This design was run with a modified .lib file in place of the original IHP SG13G2 PDK's. Gate delays, capacitances and power were changed (see the excerpt below), so these are not the results of the original IHP SG13G2. The PDK's .lef, .gds and wire RC files are unchanged.

==> src/rtl/uart_defs_pkg.sv <==
`default_nettype none
// ============================================================================
// Module      : uart_defs_pkg
// Description : Definitions shared by the UART transmitter and receiver:
//               frame FSM state encodings and bit-period arithmetic.
// Revision    : 1.0 - initial release
// ============================================================================
package uart_defs_pkg;

  // Frame FSM state encodings (also used by the receiver)
  localparam logic [1:0] IDLE  = 2'd0;
  localparam logic [1:0] START = 2'd1;
  localparam logic [1:0] DATA  = 2'd2;
  localparam logic [1:0] STOP  = 2'd3;

  // Clock cycles per line bit; integer division truncates toward zero
  function automatic int bit_ticks(input int clock_rate, input int baud_rate);
    return clock_rate / baud_rate;
  endfunction

  // Counter width able to index 0..n-1, never narrower than one bit
  function automatic int cnt_width(input int n);
    return (n <= 2) ? 1 : $clog2(n);
  endfunction

endpackage
`default_nettype wire

==> src/rtl/uart_fifo.sv <==
`default_nettype none
// ============================================================================
// Module      : uart_fifo
// Description : Synchronous single-clock FIFO. A push while full and a pop
//               while empty are ignored. Full/empty come from the registered
//               occupancy count only.
// Ports       : clk, reset (sync, active high), push_i, pop_i, data_i,
//               data_o (head entry), full_o, empty_o
// Revision    : 1.0 - initial release
// ============================================================================
module uart_fifo #(
  parameter int DEPTH = 4,   // power of two, >= 2
  parameter int WIDTH = 8
) (
  input  logic             clk,
  input  logic             reset,
  input  logic             push_i,
  input  logic             pop_i,
  input  logic [WIDTH-1:0] data_i,
  output logic [WIDTH-1:0] data_o,
  output logic             full_o,
  output logic             empty_o
);

  localparam int AW = (DEPTH <= 2) ? 1 : $clog2(DEPTH);

  logic [WIDTH-1:0] mem_q [DEPTH];
  logic [AW-1:0]    wr_ptr_q, rd_ptr_q;
  logic [AW:0]      count_q;
  logic             w_push, w_pop;

  assign full_o  = (count_q == (AW+1)'(DEPTH));
  assign empty_o = (count_q == '0);
  assign w_push  = push_i && !full_o;
  assign w_pop   = pop_i && !empty_o;
  assign data_o  = mem_q[rd_ptr_q];

  // Pointers wrap naturally because DEPTH is a power of two
  always_ff @(posedge clk) begin
    if (reset) begin
      wr_ptr_q <= '0;
      rd_ptr_q <= '0;
      count_q  <= '0;
    end else begin
      if (w_push) wr_ptr_q <= wr_ptr_q + AW'(1);
      if (w_pop)  rd_ptr_q <= rd_ptr_q + AW'(1);
      case ({w_push, w_pop})
        2'b10:   count_q <= count_q + (AW+1)'(1);
        2'b01:   count_q <= count_q - (AW+1)'(1);
        default: count_q <= count_q;
      endcase
    end
  end

  // Storage needs no reset: occupancy is tracked by the pointers and count
  always_ff @(posedge clk) begin
    if (w_push && !reset) mem_q[wr_ptr_q] <= data_i;
  end

endmodule
`default_nettype wire

==> src/rtl/uart_tx_buffered.sv <==
`default_nettype none
// ============================================================================
// Module      : uart_tx_buffered
// Description : 8N1 UART transmitter fed by a byte FIFO. Frames are sent
//               back to back without idle gaps while txEn is high.
// Ports       : clk, reset (sync, active high), txEn (gates new frames),
//               txStart (push strobe), txIn[7:0] (byte to queue),
//               txOut (serial line, idles high), txBusy (frame on line),
//               txDone (last stop-bit cycle), txFull (FIFO full),
//               txErr (dropped-write pulse)
// Revision    : 1.0 - initial release
// ============================================================================
module uart_tx_buffered
  import uart_defs_pkg::*;
#(
  parameter int CLOCK_RATE = 12000000,
  parameter int BAUD_RATE  = 9600,
  parameter int FIFO_DEPTH = 4
) (
  input  logic       clk,
  input  logic       reset,
  input  logic       txEn,
  input  logic       txStart,
  input  logic [7:0] txIn,
  output logic       txOut,
  output logic       txBusy,
  output logic       txDone,
  output logic       txFull,
  output logic       txErr
);

  localparam int BIT_TICKS = bit_ticks(CLOCK_RATE, BAUD_RATE);
  localparam int TICK_W    = cnt_width(BIT_TICKS);
  localparam logic [TICK_W-1:0] TICK_LAST = TICK_W'(BIT_TICKS - 1);

  logic [1:0]        state_q, state_d;
  logic [TICK_W-1:0] tick_q,  tick_d;
  logic [2:0]        bit_q,   bit_d;
  logic [7:0]        shift_q, shift_d;
  logic              txOut_q, txOut_d;
  logic              txErr_q;

  logic              w_pop, w_empty, w_tick_end, w_can_start;
  logic [7:0]        w_head;

  uart_fifo #(
    .DEPTH (FIFO_DEPTH),
    .WIDTH (8)
  ) u_fifo (
    .clk     (clk),
    .reset   (reset),
    .push_i  (txStart),
    .pop_i   (w_pop),
    .data_i  (txIn),
    .data_o  (w_head),
    .full_o  (txFull),
    .empty_o (w_empty)
  );

  assign w_tick_end  = (tick_q == TICK_LAST);
  assign w_can_start = txEn && !w_empty;

  always_comb begin
    state_d = state_q;
    tick_d  = '0;
    bit_d   = bit_q;
    shift_d = shift_q;
    txOut_d = txOut_q;
    w_pop   = 1'b0;
    if (state_q != IDLE)
      tick_d = w_tick_end ? '0 : tick_q + TICK_W'(1);
    case (state_q)
      IDLE: begin
        if (w_can_start) begin
          state_d = START;
          w_pop   = 1'b1;
          shift_d = w_head;
          txOut_d = 1'b0;
        end
      end
      START: begin
        if (w_tick_end) begin
          state_d = DATA;
          bit_d   = 3'd0;
          txOut_d = shift_q[0];
        end
      end
      DATA: begin
        if (w_tick_end) begin
          if (bit_q == 3'd7) begin
            state_d = STOP;
            txOut_d = 1'b1;
          end else begin
            bit_d   = bit_q + 3'd1;
            shift_d = shift_q >> 1;
            // next data bit goes out straight from the pre-shift value
            txOut_d = shift_q[1];
          end
        end
      end
      STOP: begin
        if (w_tick_end) begin
          // chaining straight into START removes any inter-frame gap
          if (w_can_start) begin
            state_d = START;
            w_pop   = 1'b1;
            shift_d = w_head;
            txOut_d = 1'b0;
          end else begin
            state_d = IDLE;
          end
        end
      end
      default: begin
        state_d = IDLE;
        txOut_d = 1'b1;
      end
    endcase
  end

  always_ff @(posedge clk) begin
    if (reset) begin
      state_q <= IDLE;
      tick_q  <= '0;
      bit_q   <= '0;
      shift_q <= '0;
      txOut_q <= 1'b1;
      txErr_q <= 1'b0;
    end else begin
      state_q <= state_d;
      tick_q  <= tick_d;
      bit_q   <= bit_d;
      shift_q <= shift_d;
      txOut_q <= txOut_d;
      // full is the registered count, so a same-cycle pop does not save it
      txErr_q <= txStart && txFull;
    end
  end

  assign txOut  = txOut_q;
  assign txBusy = (state_q != IDLE);
  assign txDone = (state_q == STOP) && w_tick_end;
  assign txErr  = txErr_q;

endmodule
`default_nettype wire

==> config.mk <==
export PLATFORM = ihp-sg13g2
export DESIGN_NAME = uart_tx_buffered
export DESIGN_NICKNAME = d
export VERILOG_FILES = /design/src/rtl/uart_defs_pkg.sv /design/src/rtl/uart_fifo.sv /design/src/rtl/uart_tx_buffered.sv
export SDC_FILE = /design/constraint.sdc
export NUM_CORES = 1
export LEC_CHECK = 0
export ABC_CLOCK_PERIOD_IN_PS = 1300
export BUFFER_PORTS_ARGS = -buffer_cell sg13g2_buf_2
export CORE_MARGIN = 24
export CORE_UTILIZATION = 30
export CTS_BUF_LIST = sg13g2_buf_8 sg13g2_buf_16
export DETAILED_ROUTE_END_ITERATION = 16
export LIB_FILES = /design/modified/sg13g2_stdcell_typ_1p20V_25C.lib
export PLACE_DENSITY = 0.43
export SETUP_SLACK_MARGIN = 0.2
export SKIP_CTS_REPAIR_TIMING = 1
export SLEW_MARGIN = 5
export SYNTH_ARGS = -nofsm -noshare
export SYNTH_HDL_FRONTEND = slang
export SYNTH_SLANG_ARGS = --single-unit
==> constraint.sdc <==
create_clock -name clk -period 1.3 [get_ports clk]
set_input_delay 0.195 -clock clk [delete_from_list [all_inputs] [get_ports clk]]
set_output_delay 0.195 -clock clk [all_outputs]
set_load 0.005 [all_outputs]
==> ihp-sg13g2_excerpts/config.mk <==
# From ihp-sg13g2/config.mk (excerpt)
# A value set with ?= is a default, which the design's own settings replace.
export DONT_USE_CELLS += \
sg13g2_lgcp_1 \
sg13g2_sighold \
sg13g2_slgcp_1 \
sg13g2_dfrbp_2
export IO_PLACER_V ?= Metal2
export IO_PLACER_H ?= Metal3
export CORE_MARGIN ?= 17.5
export PLACE_DENSITY ?= 0.65
export MIN_ROUTING_LAYER    ?= Metal2
export MAX_ROUTING_LAYER    ?= Metal5
==> ihp-sg13g2_excerpts/tech.lef <==
# From ihp-sg13g2/lef/sg13g2_tech.lef (excerpt)
LAYER Metal2
  TYPE ROUTING ;
  DIRECTION VERTICAL ;
  PITCH 0.48 ;
  WIDTH 0.20 ;
END Metal2
LAYER Metal3
  TYPE ROUTING ;
  DIRECTION HORIZONTAL ;
  PITCH 0.42 ;
  WIDTH 0.20 ;
END Metal3
LAYER Metal4
  TYPE ROUTING ;
  DIRECTION VERTICAL ;
  PITCH 0.48 ;
  WIDTH 0.20 ;
END Metal4
LAYER Metal5
  TYPE ROUTING ;
  DIRECTION HORIZONTAL ;
  PITCH 0.42 ;
  WIDTH 0.20 ;
END Metal5
# From ihp-sg13g2/lef/sg13g2_stdcell.lef (excerpt)
SITE CoreSite
  CLASS CORE ;
  SIZE 0.48 BY 3.78 ;
END CoreSite
==> ihp-sg13g2_excerpts/setRC.tcl <==
# From ihp-sg13g2/setRC.tcl (excerpt)
# Resistance in kohm and capacitance in pF, per um of wire. Final timing uses extracted values instead.
set_layer_rc -layer Metal2 -resistance 2.53519E-03 -capacitance 1.69121E-04
set_layer_rc -layer Metal3 -resistance 1.54329E-03 -capacitance 1.82832E-04
set_layer_rc -layer Metal4 -resistance 6.31424E-04 -capacitance 1.66454E-04
set_layer_rc -layer Metal5 -resistance 6.84051E-04 -capacitance 8.57431E-05
set_wire_rc -signal -resistance 2.07259E-03 -capacitance 1.73072E-04
set_wire_rc -clock -resistance 2.48603E-03 -capacitance 1.44812E-04
==> ihp-sg13g2_excerpts/modified/cells.lib <==
/* modified .lib: these are not the original PDK's values */
/* An excerpt, not the whole library; the values are the modified ones that the flow read. It holds,
   for a selection of cell families, the type with the most total area after synthesis of the first
   run. It also covers part of the worst setup path after layout of the first run. Some of that
   path's arcs have their delay table, with only the index points near the path's slews and loads.
   Where several tables fit an arc's edges, the slowest sets its delay; tables that set no delay on
   this path are left out. Further tables are examples, with their first few index points only.
   Everything else is left out. */
/* /design/modified/sg13g2_stdcell_typ_1p20V_25C.lib (modified) */
library (sg13g2_stdcell_typ_1p20V_25C) {
  delay_model : table_lookup;
  capacitive_load_unit (1,pf);
  leakage_power_unit : "1pW";
  time_unit : "1ns";
  voltage_unit : "1V";
  input_threshold_pct_fall : 50;
  input_threshold_pct_rise : 50;
  nom_voltage : 1.2;
  output_threshold_pct_fall : 50;
  output_threshold_pct_rise : 50;
  slew_lower_threshold_pct_fall : 20;
  slew_lower_threshold_pct_rise : 20;
  slew_upper_threshold_pct_fall : 80;
  slew_upper_threshold_pct_rise : 80;
  power_lut_template (POWER_7x7ds1) {
    variable_1 : input_transition_time;
    variable_2 : total_output_net_capacitance;
  }
  lu_table_template (TIMING_DELAY_7x7ds1) {
    variable_1 : input_net_transition;
    variable_2 : total_output_net_capacitance;
  }
  power_lut_template (passive_POWER_7x1ds1) {
    variable_1 : input_transition_time;
  }
  cell (sg13g2_a21oi_1) {
    area : 9.072;
    cell_leakage_power : 263.297;
    pin (Y) {
      direction : "output";
      function : "!((A1*A2)+B1)";
      max_capacitance : 0.3;
    }
    pin (A1) {
      direction : "input";
      capacitance : 0.00331531;
    }
    pin (A2) {
      direction : "input";
      capacitance : 0.00335444;
    }
    pin (B1) {
      direction : "input";
      capacitance : 0.00316612;
    }
  }
  cell (sg13g2_a21oi_2) {
    area : 14.5152;
    pin (Y) {
      direction : "output";
      function : "!((A1*A2)+B1)";
      max_capacitance : 0.6;
      timing () {
        related_pin : "A1";
        timing_sense : negative_unate;
        timing_type : combinational;
        cell_fall (TIMING_DELAY_7x7ds1) {
          index_1 ("0.0186, 0.0966, 0.174");
          index_2 ("0.001, 0.0468, 0.078");
          values ( \
            "0.0288756, 0.106903, 0.15826", \
            "0.0509791, 0.140528, 0.192254", \
            "0.0645322, 0.169991, 0.224695" \
          );
        }
      }
    }
    pin (A1) {
      direction : "input";
      capacitance : 0.00639434;
    }
    pin (A2) {
      direction : "input";
      capacitance : 0.00668831;
    }
    pin (B1) {
      direction : "input";
      capacitance : 0.00620412;
    }
  }
  cell (sg13g2_and2_1) {
    area : 9.072;
    cell_leakage_power : 276.596;
    pin (X) {
      direction : "output";
      function : "(A*B)";
      max_capacitance : 0.3;
      timing () {
        related_pin : "A";
        timing_sense : positive_unate;
        timing_type : combinational;
        cell_rise (TIMING_DELAY_7x7ds1) {
          index_1 ("0.0186, 0.0966");
          index_2 ("0.001, 0.0234");
          values ( \
            "0.0636456, 0.129679", \
            "0.0945477, 0.161515" \
          );
        }
      }
    }
    pin (A) {
      direction : "input";
      capacitance : 0.00287309;
    }
    pin (B) {
      direction : "input";
      capacitance : 0.00286582;
    }
  }
  cell (sg13g2_buf_2) {
    area : 9.072;
    cell_leakage_power : 250.532;
    pin (X) {
      direction : "output";
      function : "A";
      max_capacitance : 0.6;
      timing () {
        related_pin : "A";
        timing_sense : positive_unate;
        timing_type : combinational;
        cell_rise (TIMING_DELAY_7x7ds1) {
          index_1 ("0.0186, 0.0966");
          index_2 ("0.001, 0.0468");
          values ( \
            "0.0527042, 0.11863", \
            "0.0878979, 0.15484" \
          );
        }
      }
    }
    pin (A) {
      direction : "input";
      capacitance : 0.00290738;
    }
  }
  cell (sg13g2_dfrbpq_1) {
    area : 48.9888;
    cell_leakage_power : 995.506;
    pin (Q) {
      direction : "output";
      function : "IQ";
      max_capacitance : 0.3;
    }
    pin (CLK) {
      direction : "input";
      capacitance : 0.00238192;
      internal_power () {
        rise_power (passive_POWER_7x1ds1) {
          index_1 ("0.0186, 0.0966");
          values ( \
            "0.0148027, 0.0142851" \
          );
        }
      }
    }
    pin (D) {
      direction : "input";
      capacitance : 0.00122087;
    }
    pin (RESET_B) {
      direction : "input";
      capacitance : 0.00437453;
    }
    ff (IQ,IQN) {
      clear : "RESET_B'";
      clocked_on : "CLK";
      next_state : "D";
    }
  }
  cell (sg13g2_dfrbpq_2) {
    area : 50.8032;
    pin (Q) {
      direction : "output";
      function : "IQ";
      max_capacitance : 0.6;
      timing () {
        related_pin : "CLK";
        timing_sense : non_unate;
        timing_type : rising_edge;
        cell_fall (TIMING_DELAY_7x7ds1) {
          index_1 ("0.0186, 0.0966");
          index_2 ("0.001, 0.0468, 0.078");
          values ( \
            "0.150116, 0.206252, 0.237805", \
            "0.183936, 0.240007, 0.271594" \
          );
        }
      }
    }
    pin (CLK) {
      direction : "input";
      capacitance : 0.00238999;
    }
    pin (D) {
      direction : "input";
      capacitance : 0.00122402;
    }
    pin (RESET_B) {
      direction : "input";
      capacitance : 0.00441242;
    }
    ff (IQ,IQN) {
      clear : "RESET_B'";
      clocked_on : "CLK";
      next_state : "D";
    }
  }
  cell (sg13g2_inv_1) {
    area : 5.4432;
    cell_leakage_power : 144.907;
    pin (Y) {
      direction : "output";
      function : "!(A)";
      max_capacitance : 0.3;
      timing () {
        related_pin : "A";
        timing_sense : negative_unate;
        timing_type : combinational;
        cell_rise (TIMING_DELAY_7x7ds1) {
          index_1 ("0.0186, 0.0966");
          index_2 ("0.001, 0.0234, 0.039");
          values ( \
            "0.0236494, 0.0976314, 0.147358", \
            "0.0458084, 0.146486, 0.198193" \
          );
        }
      }
    }
    pin (A) {
      direction : "input";
      capacitance : 0.00306817;
    }
  }
  cell (sg13g2_mux2_1) {
    area : 18.144;
    cell_leakage_power : 416.313;
    pin (X) {
      direction : "output";
      function : "(!S*A0)+(S*A1)";
      max_capacitance : 0.3;
      timing () {
        related_pin : "S";
        timing_sense : negative_unate;
        timing_type : combinational;
        when : "(A0 * !A1)";
        cell_rise (TIMING_DELAY_7x7ds1) {
          index_1 ("0.0186, 0.0966");
          index_2 ("0.001, 0.0234");
          values ( \
            "0.172187, 0.275358", \
            "0.221806, 0.325131" \
          );
        }
      }
      internal_power () {
        related_pin : "S";
        rise_power (POWER_7x7ds1) {
          index_1 ("0.0186, 0.0966, 0.174");
          index_2 ("0.001, 0.0234, 0.039");
          values ( \
            "0.00989368, 0.0103085, 0.0103385", \
            "0.00979412, 0.0101879, 0.0102516", \
            "0.00976011, 0.0100768, 0.0101439" \
          );
        }
      }
    }
    pin (A0) {
      direction : "input";
      capacitance : 0.00247469;
    }
    pin (A1) {
      direction : "input";
      capacitance : 0.0025673;
    }
    pin (S) {
      direction : "input";
      capacitance : 0.00449478;
    }
  }
  cell (sg13g2_nand2_1) {
    area : 7.2576;
    cell_leakage_power : 117.806;
    pin (Y) {
      direction : "output";
      function : "!(A*B)";
      max_capacitance : 0.3;
    }
    pin (A) {
      direction : "input";
      capacitance : 0.00328996;
    }
    pin (B) {
      direction : "input";
      capacitance : 0.00339506;
    }
  }
  cell (sg13g2_nand2b_1) {
    area : 9.072;
    pin (Y) {
      direction : "output";
      function : "!(!A_N*B)";
      max_capacitance : 0.3;
      timing () {
        related_pin : "A_N";
        timing_sense : positive_unate;
        timing_type : combinational;
        cell_fall (TIMING_DELAY_7x7ds1) {
          index_1 ("0.0186, 0.0966, 0.174");
          index_2 ("0.001, 0.0234");
          values ( \
            "0.0764334, 0.193597", \
            "0.115727, 0.233614", \
            "0.140105, 0.258355" \
          );
        }
      }
    }
    pin (A_N) {
      direction : "input";
      capacitance : 0.00255609;
    }
    pin (B) {
      direction : "input";
      capacitance : 0.00344892;
    }
  }
  cell (sg13g2_nor2_1) {
    area : 7.2576;
    cell_leakage_power : 138.482;
    pin (Y) {
      direction : "output";
      function : "!(A+B)";
      max_capacitance : 0.3;
      internal_power () {
        related_pin : "B";
        rise_power (POWER_7x7ds1) {
          index_1 ("0.0186, 0.0966");
          index_2 ("0.001, 0.0234");
          values ( \
            "0.0019538, 0.00231924", \
            "0.00188083, 0.00209769" \
          );
        }
      }
    }
    pin (A) {
      direction : "input";
      capacitance : 0.00319271;
    }
    pin (B) {
      direction : "input";
      capacitance : 0.00306501;
    }
  }
  cell (sg13g2_nor2_2) {
    area : 10.8864;
    pin (Y) {
      direction : "output";
      function : "!(A+B)";
      max_capacitance : 0.3;
      timing () {
        related_pin : "B";
        timing_sense : negative_unate;
        timing_type : combinational;
        cell_rise (TIMING_DELAY_7x7ds1) {
          index_1 ("0.0186, 0.0966");
          index_2 ("0.001, 0.0234, 0.039");
          values ( \
            "0.0267124, 0.0854128, 0.124678", \
            "0.044363, 0.114588, 0.154735" \
          );
        }
      }
    }
    pin (A) {
      direction : "input";
      capacitance : 0.00609349;
    }
    pin (B) {
      direction : "input";
      capacitance : 0.00588454;
    }
  }
  cell (sg13g2_o21ai_1) {
    area : 9.072;
    cell_leakage_power : 258.346;
    pin (Y) {
      direction : "output";
      function : "!((A1+A2)*B1)";
      max_capacitance : 0.3;
      timing () {
        related_pin : "A1";
        timing_sense : negative_unate;
        timing_type : combinational;
        cell_rise (TIMING_DELAY_7x7ds1) {
          index_1 ("0.0186, 0.0966");
          index_2 ("0.001, 0.0234");
          values ( \
            "0.0648363, 0.216918", \
            "0.0924879, 0.248351" \
          );
        }
      }
    }
    pin (A1) {
      direction : "input";
      capacitance : 0.00269724;
    }
    pin (A2) {
      direction : "input";
      capacitance : 0.00267248;
    }
    pin (B1) {
      direction : "input";
      capacitance : 0.0025677;
    }
  }
  cell (sg13g2_or2_1) {
    area : 9.072;
    cell_leakage_power : 242.428;
    pin (X) {
      direction : "output";
      function : "(A+B)";
      max_capacitance : 0.3;
      timing () {
        related_pin : "A";
        timing_sense : positive_unate;
        timing_type : combinational;
        cell_rise (TIMING_DELAY_7x7ds1) {
          index_1 ("0.0186, 0.0966");
          index_2 ("0.001, 0.0234");
          values ( \
            "0.055803, 0.121118", \
            "0.0925951, 0.158428" \
          );
        }
      }
    }
    pin (A) {
      direction : "input";
      capacitance : 0.00234531;
    }
    pin (B) {
      direction : "input";
      capacitance : 0.00218226;
    }
  }
  cell (sg13g2_tiehi) {
    area : 7.2576;
    cell_leakage_power : 100.454;
    pin (L_HI) {
      direction : "output";
      function : "1";
    }
  }
  cell (sg13g2_xnor2_1) {
    area : 14.5152;
    cell_leakage_power : 282.412;
    pin (Y) {
      direction : "output";
      function : "!(A^B)";
      max_capacitance : 0.3;
      timing () {
        related_pin : "A";
        timing_sense : non_unate;
        timing_type : combinational;
        cell_rise (TIMING_DELAY_7x7ds1) {
          index_1 ("0.0186, 0.0966, 0.174");
          index_2 ("0.001, 0.0234");
          values ( \
            "0.0652753, 0.223698", \
            "0.0983254, 0.2623", \
            "0.118857, 0.29564" \
          );
        }
      }
    }
    pin (A) {
      direction : "input";
      capacitance : 0.00539692;
    }
    pin (B) {
      direction : "input";
      capacitance : 0.00488478;
    }
  }
}
Results with the modified .lib:
The excerpt's cells in the synthesized netlist of the first run

Instances and area:

| cell                          | number | area of all instances (µm²) |
|---|---|---|
| dfrbpq_1                      | 67     | 3,282.2 |
| mux2_1                        | 35     | 635.0 |
| nor2_1                        | 36     | 261.3 |
| xnor2_1                       | 11     | 159.7 |
| and2_1                        | 17     | 154.2 |
| a21oi_1                       | 15     | 136.1 |
| nand2_1                       | 13     | 94.3 |
| buf_2                         | 6      | 54.4 |
| o21ai_1                       | 6      | 54.4 |
| inv_1                         | 8      | 43.5 |
| nand2b_1                      | 4      | 36.3 |
| or2_1                         | 3      | 27.2 |
| nor2_2                        | 2      | 21.8 |
| a21oi_2                       | 1      | 14.5 |
| tiehi                         | 1      | 7.3 |
| types not in the excerpt (17) | 62     | 914.4 |
| all cells                     | 287    | 5,896.8 |

Cell delays on the worst setup path of the routed design of the first run

Extracted parasitics: loads include the wires, and delays are computed at the effective capacitance, not at the whole load.

Path kind: reg2reg
Launch clock arrival: 0.2854 ns

Arc by arc:

| cell     | pins     | edge in and out | input wire delay (ns) | input transition (ns) | load capacitance (pF) | arc delay (ns) | arrival at the output (ns) |
|---|---|---|---|---|---|---|---|
| dfrbpq_2 | CLK to Q | rise to fall    | 0.0000                | 0.0255                | 0.0184                | 0.1743         | 0.4597 |
| nand2b_1 | A_N to Y | fall to fall    | 0.0001                | 0.0367                | 0.0079                | 0.1215         | 0.5814 |
| nor4_2   | C to Y   | fall to rise    | 0.0001                | 0.0737                | 0.0038                | 0.1074         | 0.6888 |
| buf_2    | A to X   | rise to rise    | 0.0000                | 0.0840                | 0.0259                | 0.1182         | 0.8070 |
| a21oi_2  | A1 to Y  | rise to fall    | 0.0004                | 0.0597                | 0.0111                | 0.0590         | 0.8664 |
| nor2_2   | B to Y   | fall to rise    | 0.0001                | 0.0522                | 0.0099                | 0.0596         | 0.9261 |
| mux2_1   | S to X   | rise to fall    | 0.0001                | 0.0529                | 0.0052                | 0.2468         | 1.1730 |
| mux2_1   | S to X   | fall to rise    | 0.0000                | 0.0608                | 0.0023                | 0.2051         | 1.3782 |

Data arrival time: 1.3782 ns
Required time: 1.4785 ns
Slack: 0.1003 ns

Results with the modified .lib:
==> results of run 1 <==
kinds of logic after synthesis:
family          after synthesis  synth area share [%]
mux                          43                  15.9
buf+inv                      21                  2.65
xor+xnor                     17                  4.18
other cells                   1                 0.123
flops                        67                  55.7
simple gates                112                  17.1
compound gates               26                  4.37
worst min-delay path, cell delays in order:
cell and delay (ns):
buf_2 0.08, inv_1 0.04, nor3_1 0.03
sequential cells by signal, indices dropped and copies added (netlist names), named ones only:
signal,flops
u_fifo.mem_q,32
txOut,1
u_fifo.count_q,3
u_fifo.wr_ptr_q,2
tick_q,11
u_fifo.rd_ptr_q,2
shift_q,8
state_q,2
txErr,1
bit_q,3
where the power goes:
group / total (mW) / switching [mW] / internal (mW)
clock network: 2.85 / 0.777 / 2.07
logic: 1.14 / 0.427 / 0.717
registers: 4.76 / 0.167 / 4.59
synthesized netlist by cell type, types with 2 or more instances:
library cell	instances
inv_1	8
buf_1	6
nor4_2	4
buf_2	6
and2_1	17
nand2_1	13
nor2b_1	5
dfrbpq_1	67
xor2_1	6
mux4_1	8
xnor2_1	11
o21ai_1	6
nor3_1	14
nor2_2	2
and3_1	4
nor2_1	36
a21oi_1	15
nand3_1	6
or2_1	3
mux2_1	35
nand2b_1	4
layer usage:
layer | part of all wire [%] | vias to the layer above | wire [um] | GRT usage, %
Metal1 | - | 1249 | - | -
Metal2 | 54 | 938 | 5050 | 8.60
Metal3 | 45 | 4 | 4190 | 6.26
Metal4 | 0.24 | 0 | 22 | 0
Metal5 | 0 | - | 0 | 0
worst min path at each step:
stage / start / endpoint / slack [ns] / cells after the start
floorplan: bit_q[0]$_SDFFE_PP0P_ / bit_q[0]$_SDFFE_PP0P_ / 0.24 / 2
global placement: bit_q[2]$_SDFFE_PP0P_ / bit_q[2]$_SDFFE_PP0P_ / 0.26 / 2
detailed placement: bit_q[0]$_SDFFE_PP0P_ / bit_q[0]$_SDFFE_PP0P_ / 0.25 / 2
CTS: txStart / txErr$_SDFF_PP0_ / 0.08 / 3
global route: txStart / txErr$_SDFF_PP0_ / 0.06 / 3
finish: txStart / txErr$_SDFF_PP0_ / 0.08 / 3
area by class of cell:
| cell class | instances | area [um2] |
|---|---|---|
| Multi-Input combinational cell | 198 | 2520 |
| Timing Repair Buffer | 55 | 546 |
| Sequential cell | 67 | 3290 |
| Clock buffer | 17 | 749 |
| Inverter | 8 | 43.5 |
| Tie cell | 67 | 486 |
| Fill cell | 1177 | 11400 |
| Clock inverter | 15 | 81.6 |
per-stage QoR:
| stage | hold slack, ns | cell area [um2] | utilization [%] |
|---|---|---|---|
| detailed placement | 0.253 | 6620 | 34.7 |
| finish | 0.0827 | 7710 | 40.4 |
| global placement | 0.262 | 6620 | 34.7 |
| CTS | 0.0754 | 7460 | 39.1 |
| global route | 0.0552 | 7710 | 40.4 |
| floorplan | 0.237 | 6420 | - |
==> results.toml, run 1 <==
[outcome]
status = "complete, but fails checks"
violations = "fanout limit"

[cts]
clock_latency_ns = 0.29
cts_sinks = 67
clk_path_buf_depth = 2
cts_tree = "built"
cts_root_buf = "buf_8"
clk_pin_slew_ns = 0.03
ctsHtreeMaxLevel = 4
cts_made_buffers = 17

[setup_path]
path_class = "reg -> reg"
worstRegToRegCells = 7
cp.buffers_inverters = 1
r2r-start = "tick_q[8]$_SDFF_PP0_"
crit_chain = "nand2b_1 > nor4_2 > buf_2 > a21oi_2 > nor2_2 > mux2_1 > mux2_1"
max_stage_delay_ns = 0.25
worst_ep_arrival_time_ns = 1.38
crit_path_frequent_cell = "mux2_1"
crit_start = "tick_q[8]$_SDFF_PP0_"
endpoint = "u_fifo.count_q[1]$_SDFFE_PP0P_"
crit_required_ns = 1.48
critPathSlowestCell = "mux2_1"
endpoint_kind = "flop"
crit_cells = 7
start_kind = "flop"
path_max_fanout = 5
critPathTopFamily = "multiplexers"
r2r_end = "u_fifo.count_q[1]$_SDFFE_PP0P_"
worst-r2r-setup-slack_ns = 0.10

[logic_synthesis]
syn_inst = 287
yosys.area.top_type = "dfrbpq_1"
syn_area_per_cell_um2 = 20.5
synth_top_flop_cell = "dfrbpq_1"
synth_area_um2 = 5900
ys_warn_count = 1
ys_ff_latch = 67
ys_top_cells_by_area = "dfrbpq_1 (56%), mux2_1 (11%), mux4_1 (5.2%)"
ys_types = 32
synth_seq_area_share_pct = 55.7
synth_top_area_share_pct = 55.7

[die]
initial_core_util_pct = 30.9
io_pins = 17
die_h_um = 188
well_tap_count = 0
core_region_area_um2 = 19100
fp-row-count = 36
die_width_um = 188
die_area_um2 = 35400

[sta]
slew_violations = 0
slew_headroom_pct = 90.8
fmax_mhz = 834
tns_ns = 0
fin_crit_ns = 1.20
worst_slack_ns = 0.100
rsz0062_at_grt = "yes"
setup_viol = 0
max_slew.worst_pin.slew_ns = 0.231
fin_skew_ns = 0.0120
drv_fanout = 1
hold_violations = 0
finalCritPeriodShare_pct = 92.3

[layout]
drive_gt1_share_pct = 17.6
synthToLayoutAreaGrowth_pct = 30.8
layout_common_cells = "tiehi (67), dfrbpq_1 (62), mux2_1 (35)"
nets = 426
instances_no_fill = 427
diodes = 0
final_common_cell = "tiehi"

[route]
drt_iter0_drc = 113
vias = 2191
avgViaCountPerCell = 5.13
route.detailed.drc = 0
ant_nets = 0
drt-total-wl_um = 9270
dr.pass1.iters = 4
avgRoutedWirePerCell_um = 21.7

[power_and_ir_drop]
power_per_cell_area_nw_per_um2 = 1140
leakage_nw = 1300
power_mw = 8.76
vdd.ir_drop.worst_uv = 6410

[grt]
overflow = 0
grt_usage_pct = 3.65
antenna_found_initial = 0
grt_pass1_wl_um = 14400
grt_max_degree = 17
grt_pass1_vias = 2312

[place]
port_buffers = 16
gp_congestion = 0.468
dp.cells = 379
post-place-ws_ns = 0.0650
dp_hpwl_um = 6490

[min_path]
hp-class = "in -> reg"

[job]
maxCapViolCount = 0
(Power assumes the default switching activity.)
==> inputs of run 2 (changes only) <==
Settings changed: CORE_UTILIZATION 30 to 50, CTS_CLUSTER_SIZE set to 6, PLACE_DENSITY 0.43 to 0.68.
Results with the modified .lib:
==> results.toml, run 2 (same netlist as run 1, synthesis figures left out) <==
[grt]
grt_pass1_wl_um = 14400
antenna_found_initial = 0
grt_usage_pct = 5.45
grt_max_degree = 17
overflow = 0
grt_pass1_vias = 2281

[layout]
largest_register_ffs = 32
diodes = 0
layout_common_cells = "tiehi (67), dfrbpq_1 (61), mux2_1 (35)"
final_area_um2 = 7830
instances_no_fill = 425
regMostFlops = "u_fifo.mem_q"
biggestRegsByFlops = "u_fifo.mem_q: 32 flops, tick_q: 11 flops, shift_q: 8 flops"
synthToLayoutAreaGrowth_pct = 32.7
final_common_cell = "tiehi"
drive_gt1_share_pct = 21.4
nets = 426

[sta]
max_slew.worst_pin.slew_ns = 0.243
hold_violations = 0
setup_viol = 0
fmax_mhz = 804
slew_violations = 0
drv_fanout = 1
fin_crit_ns = 1.24
tns_ns = 0
rsz0062_at_grt = "yes"
slew_headroom_pct = 90.3
finalCritPeriodShare_pct = 95.7
fin_skew_ns = 0.00858

[route]
route.detailed.drc = 0
dr.pass1.iters = 4
ant_nets = 0
drt-total-wl_um = 9530
drt_iter0_drc = 134
avgViaCountPerCell = 5.22
vias = 2218
avgRoutedWirePerCell_um = 22.4

[cts]
clock_latency_ns = 0.29
cts_made_buffers = 17
ctsHtreeMaxLevel = 4
cts_tree = "built"
cts_sinks = 67
cts_root_buf = "buf_8"
clk_path_buf_depth = 2
clk_pin_slew_ns = 0.03

[job]
maxCapViolCount = 0

[setup_path]
path_class = "reg -> reg"
critPathSlowestCell = "mux2_1"
crit_start = "tick_q[1]$_SDFF_PP0_"
start_kind = "flop"
crit_required_ns = 1.47
crit_cells = 6
endpoint_kind = "flop"
worst_ep_arrival_time_ns = 1.42
max_stage_delay_ns = 0.25
crit_chain = "nand2b_1 > nor4_2 > a21oi_2 > nor2_2 > mux2_1 > mux2_1"
crit_path_frequent_cell = "mux2_1"
critPathTopFamily = "multiplexers"
r2r-start = "tick_q[1]$_SDFF_PP0_"
r2r_end = "u_fifo.count_q[1]$_SDFFE_PP0P_"
cp.buffers_inverters = 0
worstRegToRegCells = 6
endpoint = "u_fifo.count_q[1]$_SDFFE_PP0P_"
worst-r2r-setup-slack_ns = 0.06
path_max_fanout = 5

[die]
io_pins = 17
fp-row-count = 28
die_width_um = 157
well_tap_count = 0
die_area_um2 = 24500
core_region_area_um2 = 11500
die_h_um = 157
initial_core_util_pct = 51.4

[power_and_ir_drop]
power_per_cell_area_nw_per_um2 = 1130
vdd.ir_drop.worst_uv = 11200
leakage_nw = 492

[place]
port_buffers = 16
dp_hpwl_um = 6530
gp_congestion = 0.454
dp.cells = 380
dpl_cell_area_um2 = 6640

[min_path]
hp-class = "in -> reg"
hold_depth = 3

[outcome]
status = "complete, but fails checks"
violations = "fanout limit"
-- run 2: cell types whose count changed in the layout (fill, tap and decap cells not counted), moves of 2 or more --
cell     previous run  this run
inv_1              23        21
nor3_1             11         7
nand2_2             5         3
buf_4               4         2
nor2_1             33        25
nor2_2              5        13
nand2_1             9        11
buf_8               6        11
nor3_2              3         7
buf_1              26        22
-- run 2: metal layers --
metal	part of all wire [%]	wire length, um	global-route usage, %
Metal3	38	3660	7.96
Metal5	0	0	0
Metal2	61	5810	14.6
Metal4	0.69	66	0
-- run 2: worst min path at each step --
| stage | start | to | slack, ns |
|---|---|---|---|
| floorplan | bit_q[0]$_SDFFE_PP0P_ | bit_q[0]$_SDFFE_PP0P_ | 0.24 |
| global placement | bit_q[0]$_SDFFE_PP0P_ | bit_q[0]$_SDFFE_PP0P_ | 0.25 |
| detailed placement | bit_q[0]$_SDFFE_PP0P_ | bit_q[0]$_SDFFE_PP0P_ | 0.26 |
| CTS | txStart | txErr$_SDFF_PP0_ | 0.07 |
| global route | txStart | txErr$_SDFF_PP0_ | 0.07 |
| finish | txStart | txErr$_SDFF_PP0_ | 0.08 |
-- run 2: worst reg2reg max path, stage by stage, from the launching register on --
cell and delay (ns):
dfrbpq_2 0.16, nand2b_1 0.12, nor4_2 0.22, a21oi_2 0.10, nor2_2 0.07, mux2_1 0.25, mux2_1 0.21
-- run 2: cell type report --
class | count | area [um2]
Tie cell | 67 | 486
Fill cell | 525 | 3650
Inverter | 8 | 43.5
Timing Repair Buffer | 55 | 615
Sequential cell | 67 | 3290
Multi-Input combinational cell | 198 | 2570
Clock buffer | 17 | 749
Clock inverter | 13 | 70.8
-- run 2: report_power, final --
group | internal [mW] | total [mW] | switching (mW)
Sequential | 4.59 | 4.77 | 0.177
Clock | 2.07 | 2.83 | 0.757
Combinational | 0.754 | 1.23 | 0.473
-- run 2: per-stage QoR --
step,worst slack [ns],hold slack [ns],util [%],power (mW)
floorplan,0.0679,0.237,-,5.61
global route,-0.0264,0.0660,68.2,9.10
global placement,0.0656,0.253,57.8,5.86
CTS,0.0478,0.0688,64.9,8.74
finish,0.0565,0.0815,68.2,8.82
detailed placement,0.0696,0.257,57.8,5.89
==> inputs of run 3 (changes only) <==
--- a/config.mk
+++ b/config.mk
@@ -15,3 +15,3 @@
 export LIB_FILES = /design/modified/sg13g2_stdcell_typ_1p20V_25C.lib
-export PLACE_DENSITY = 0.68
+export PLACE_DENSITY = 0.72
 export SETUP_SLACK_MARGIN = 0.2
--- a/constraint.sdc
+++ b/constraint.sdc
@@ -3,2 +3,2 @@
 set_output_delay 0.195 -clock clk [all_outputs]
-set_load 0.005 [all_outputs]
+set_load 0.1 [all_outputs]
Results with the modified .lib:
==> results.toml, run 3 (same netlist as run 1, synthesis figures left out) <==
[power_and_ir_drop]
leakage_nw = 485
power_per_cell_area_nw_per_um2 = 1130
vdd.ir_drop.worst_uv = 14400

[cts]
clock_latency_ns = 0.29
cts_root_buf = "buf_8"
cts_made_buffers = 17
cts_sinks = 67
clk_path_buf_depth = 2
ctsHtreeMaxLevel = 4
clk_pin_slew_ns = 0.02
cts_tree = "built"

[sta]
fin_skew_ns = 0.00827
setup_viol = 0
fmax_mhz = 777
hold_violations = 0
finalCritPeriodShare_pct = 99.0
drv_fanout = 1
slew_headroom_pct = 91.0
fin_crit_ns = 1.29
holdWs_ns = 0.0821
slew_violations = 0
rsz0062_at_grt = "yes"
max_slew.worst_pin.slew_ns = 0.225

[outcome]
violations = "fanout limit"
status = "complete, but fails checks"

[grt]
overflow = 0
grt_usage_pct = 5.63
grt_max_degree = 17
grt_pass1_wl_um = 15000
antenna_found_initial = 0
grt_pass1_vias = 2340

[min_path]
hold_depth = 3
hp-class = "in -> reg"

[die]
die_h_um = 157
fp-row-count = 28
die_width_um = 157
initial_core_util_pct = 51.4
well_tap_count = 0
core_region_area_um2 = 11500
die_area_um2 = 24500
io_pins = 17

[layout]
diodes = 0
final_common_cell = "tiehi"
final_util_pct = 68.9
instances_no_fill = 439
layout_common_cells = "tiehi (67), dfrbpq_1 (62), mux2_1 (35)"
nets = 438
drive_gt1_share_pct = 21.4
synthToLayoutAreaGrowth_pct = 34.2
biggestRegsByFlops = "u_fifo.mem_q: 32 flops, tick_q: 11 flops, shift_q: 8 flops"
largest_register_ffs = 32
regMostFlops = "u_fifo.mem_q"

[place]
port_buffers = 16
dp_hpwl_um = 6310
gp_congestion = 0.456
dp.cells = 381

[route]
ant_nets = 0
avgRoutedWirePerCell_um = 21.9
dr.pass1.iters = 4
drt-total-wl_um = 9630
metal3_length_um = 3890
route.detailed.drc = 0
drt-metal2-wl_um = 5570
avgViaCountPerCell = 5.39
drt_iter0_drc = 122
vias = 2368
wl_metal4_um = 164

[setup_path]
worst_ep_arrival_time_ns = 1.47
path_class = "reg -> reg"
worstRegToRegCells = 7
endpoint_kind = "flop"
crit_required_ns = 1.48
path_max_fanout = 4
start_kind = "flop"

[job]
maxCapViolCount = 0
[run 3: cell count changes in the layout (fill, tap and decap cells not counted), moves of 2 or more]
cell     delta
nand2_2     +2
nor2_1      +8
buf_2       +7
buf_1       +3
nor3_2      -3
nand2_1     -2
nor3_1      +3
nor2_2      -8
inv_2       +2
buf_4       +2
[run 3: area by class of cell]
class	count	area, um2
fill	512	3570
sequential	67	3290
clock buffer	17	749
multi-input combinational	198	2530
tie	67	486
timing repair buffer	67	729
inverter	8	47.2
clock inverter	15	81.6
[run 3: where the power goes]
part	total (mW)	internal, mW	switching, mW
clock network	2.84	2.07	0.766
registers	4.77	4.60	0.179
logic	1.33	0.783	0.542
total	8.94	7.45	1.49
[run 3: final timing paths]
check	endpoint	start	slack, ns
setup / recovery	u_fifo.count_q[1]$_SDFFE_PP0P_	tick_q[8]$_SDFF_PP0_	0.01
hold / removal	txErr$_SDFF_PP0_	txStart	0.08
setup reg to reg	u_fifo.count_q[1]$_SDFFE_PP0P_	tick_q[8]$_SDFF_PP0_	0.01
hold reg to reg	bit_q[2]$_SDFFE_PP0P_	bit_q[2]$_SDFFE_PP0P_	0.27
[run 3: metrics by stage]
step | instance area, um2 | TNS (ns) | setup WS, ns | power, mW
detailed placement | 6620 | 0 | 0.0209 | 5.92
floorplan | 6420 | 0 | 0.0679 | 5.68
CTS | 7450 | -0.0586 | -0.0586 | 8.80
global placement | 6620 | 0 | 0.0465 | 5.89
finish | 7910 | 0 | 0.0125 | 8.94
global route | 7910 | -0.256 | -0.0597 | 9.24
[run 3: worst max-delay path, cell delays in order, from the launching register on]
cell and delay (ns):
dfrbpq_2 0.17, nand2b_1 0.11, nor4_2 0.19, buf_1 0.12, a21oi_2 0.06, nor2_2 0.07, mux2_1 0.25, mux2_1 0.21
[run 3: routing by layer]
layer | part of all wire [%] | track usage [%] | up-vias
Metal5 | 0 | 0 | -
Metal4 | 1.7 | 0 | 0
Metal3 | 40 | 8.38 | 32
Metal2 | 58 | 14.9 | 1058
Metal1 | - | - | 1278
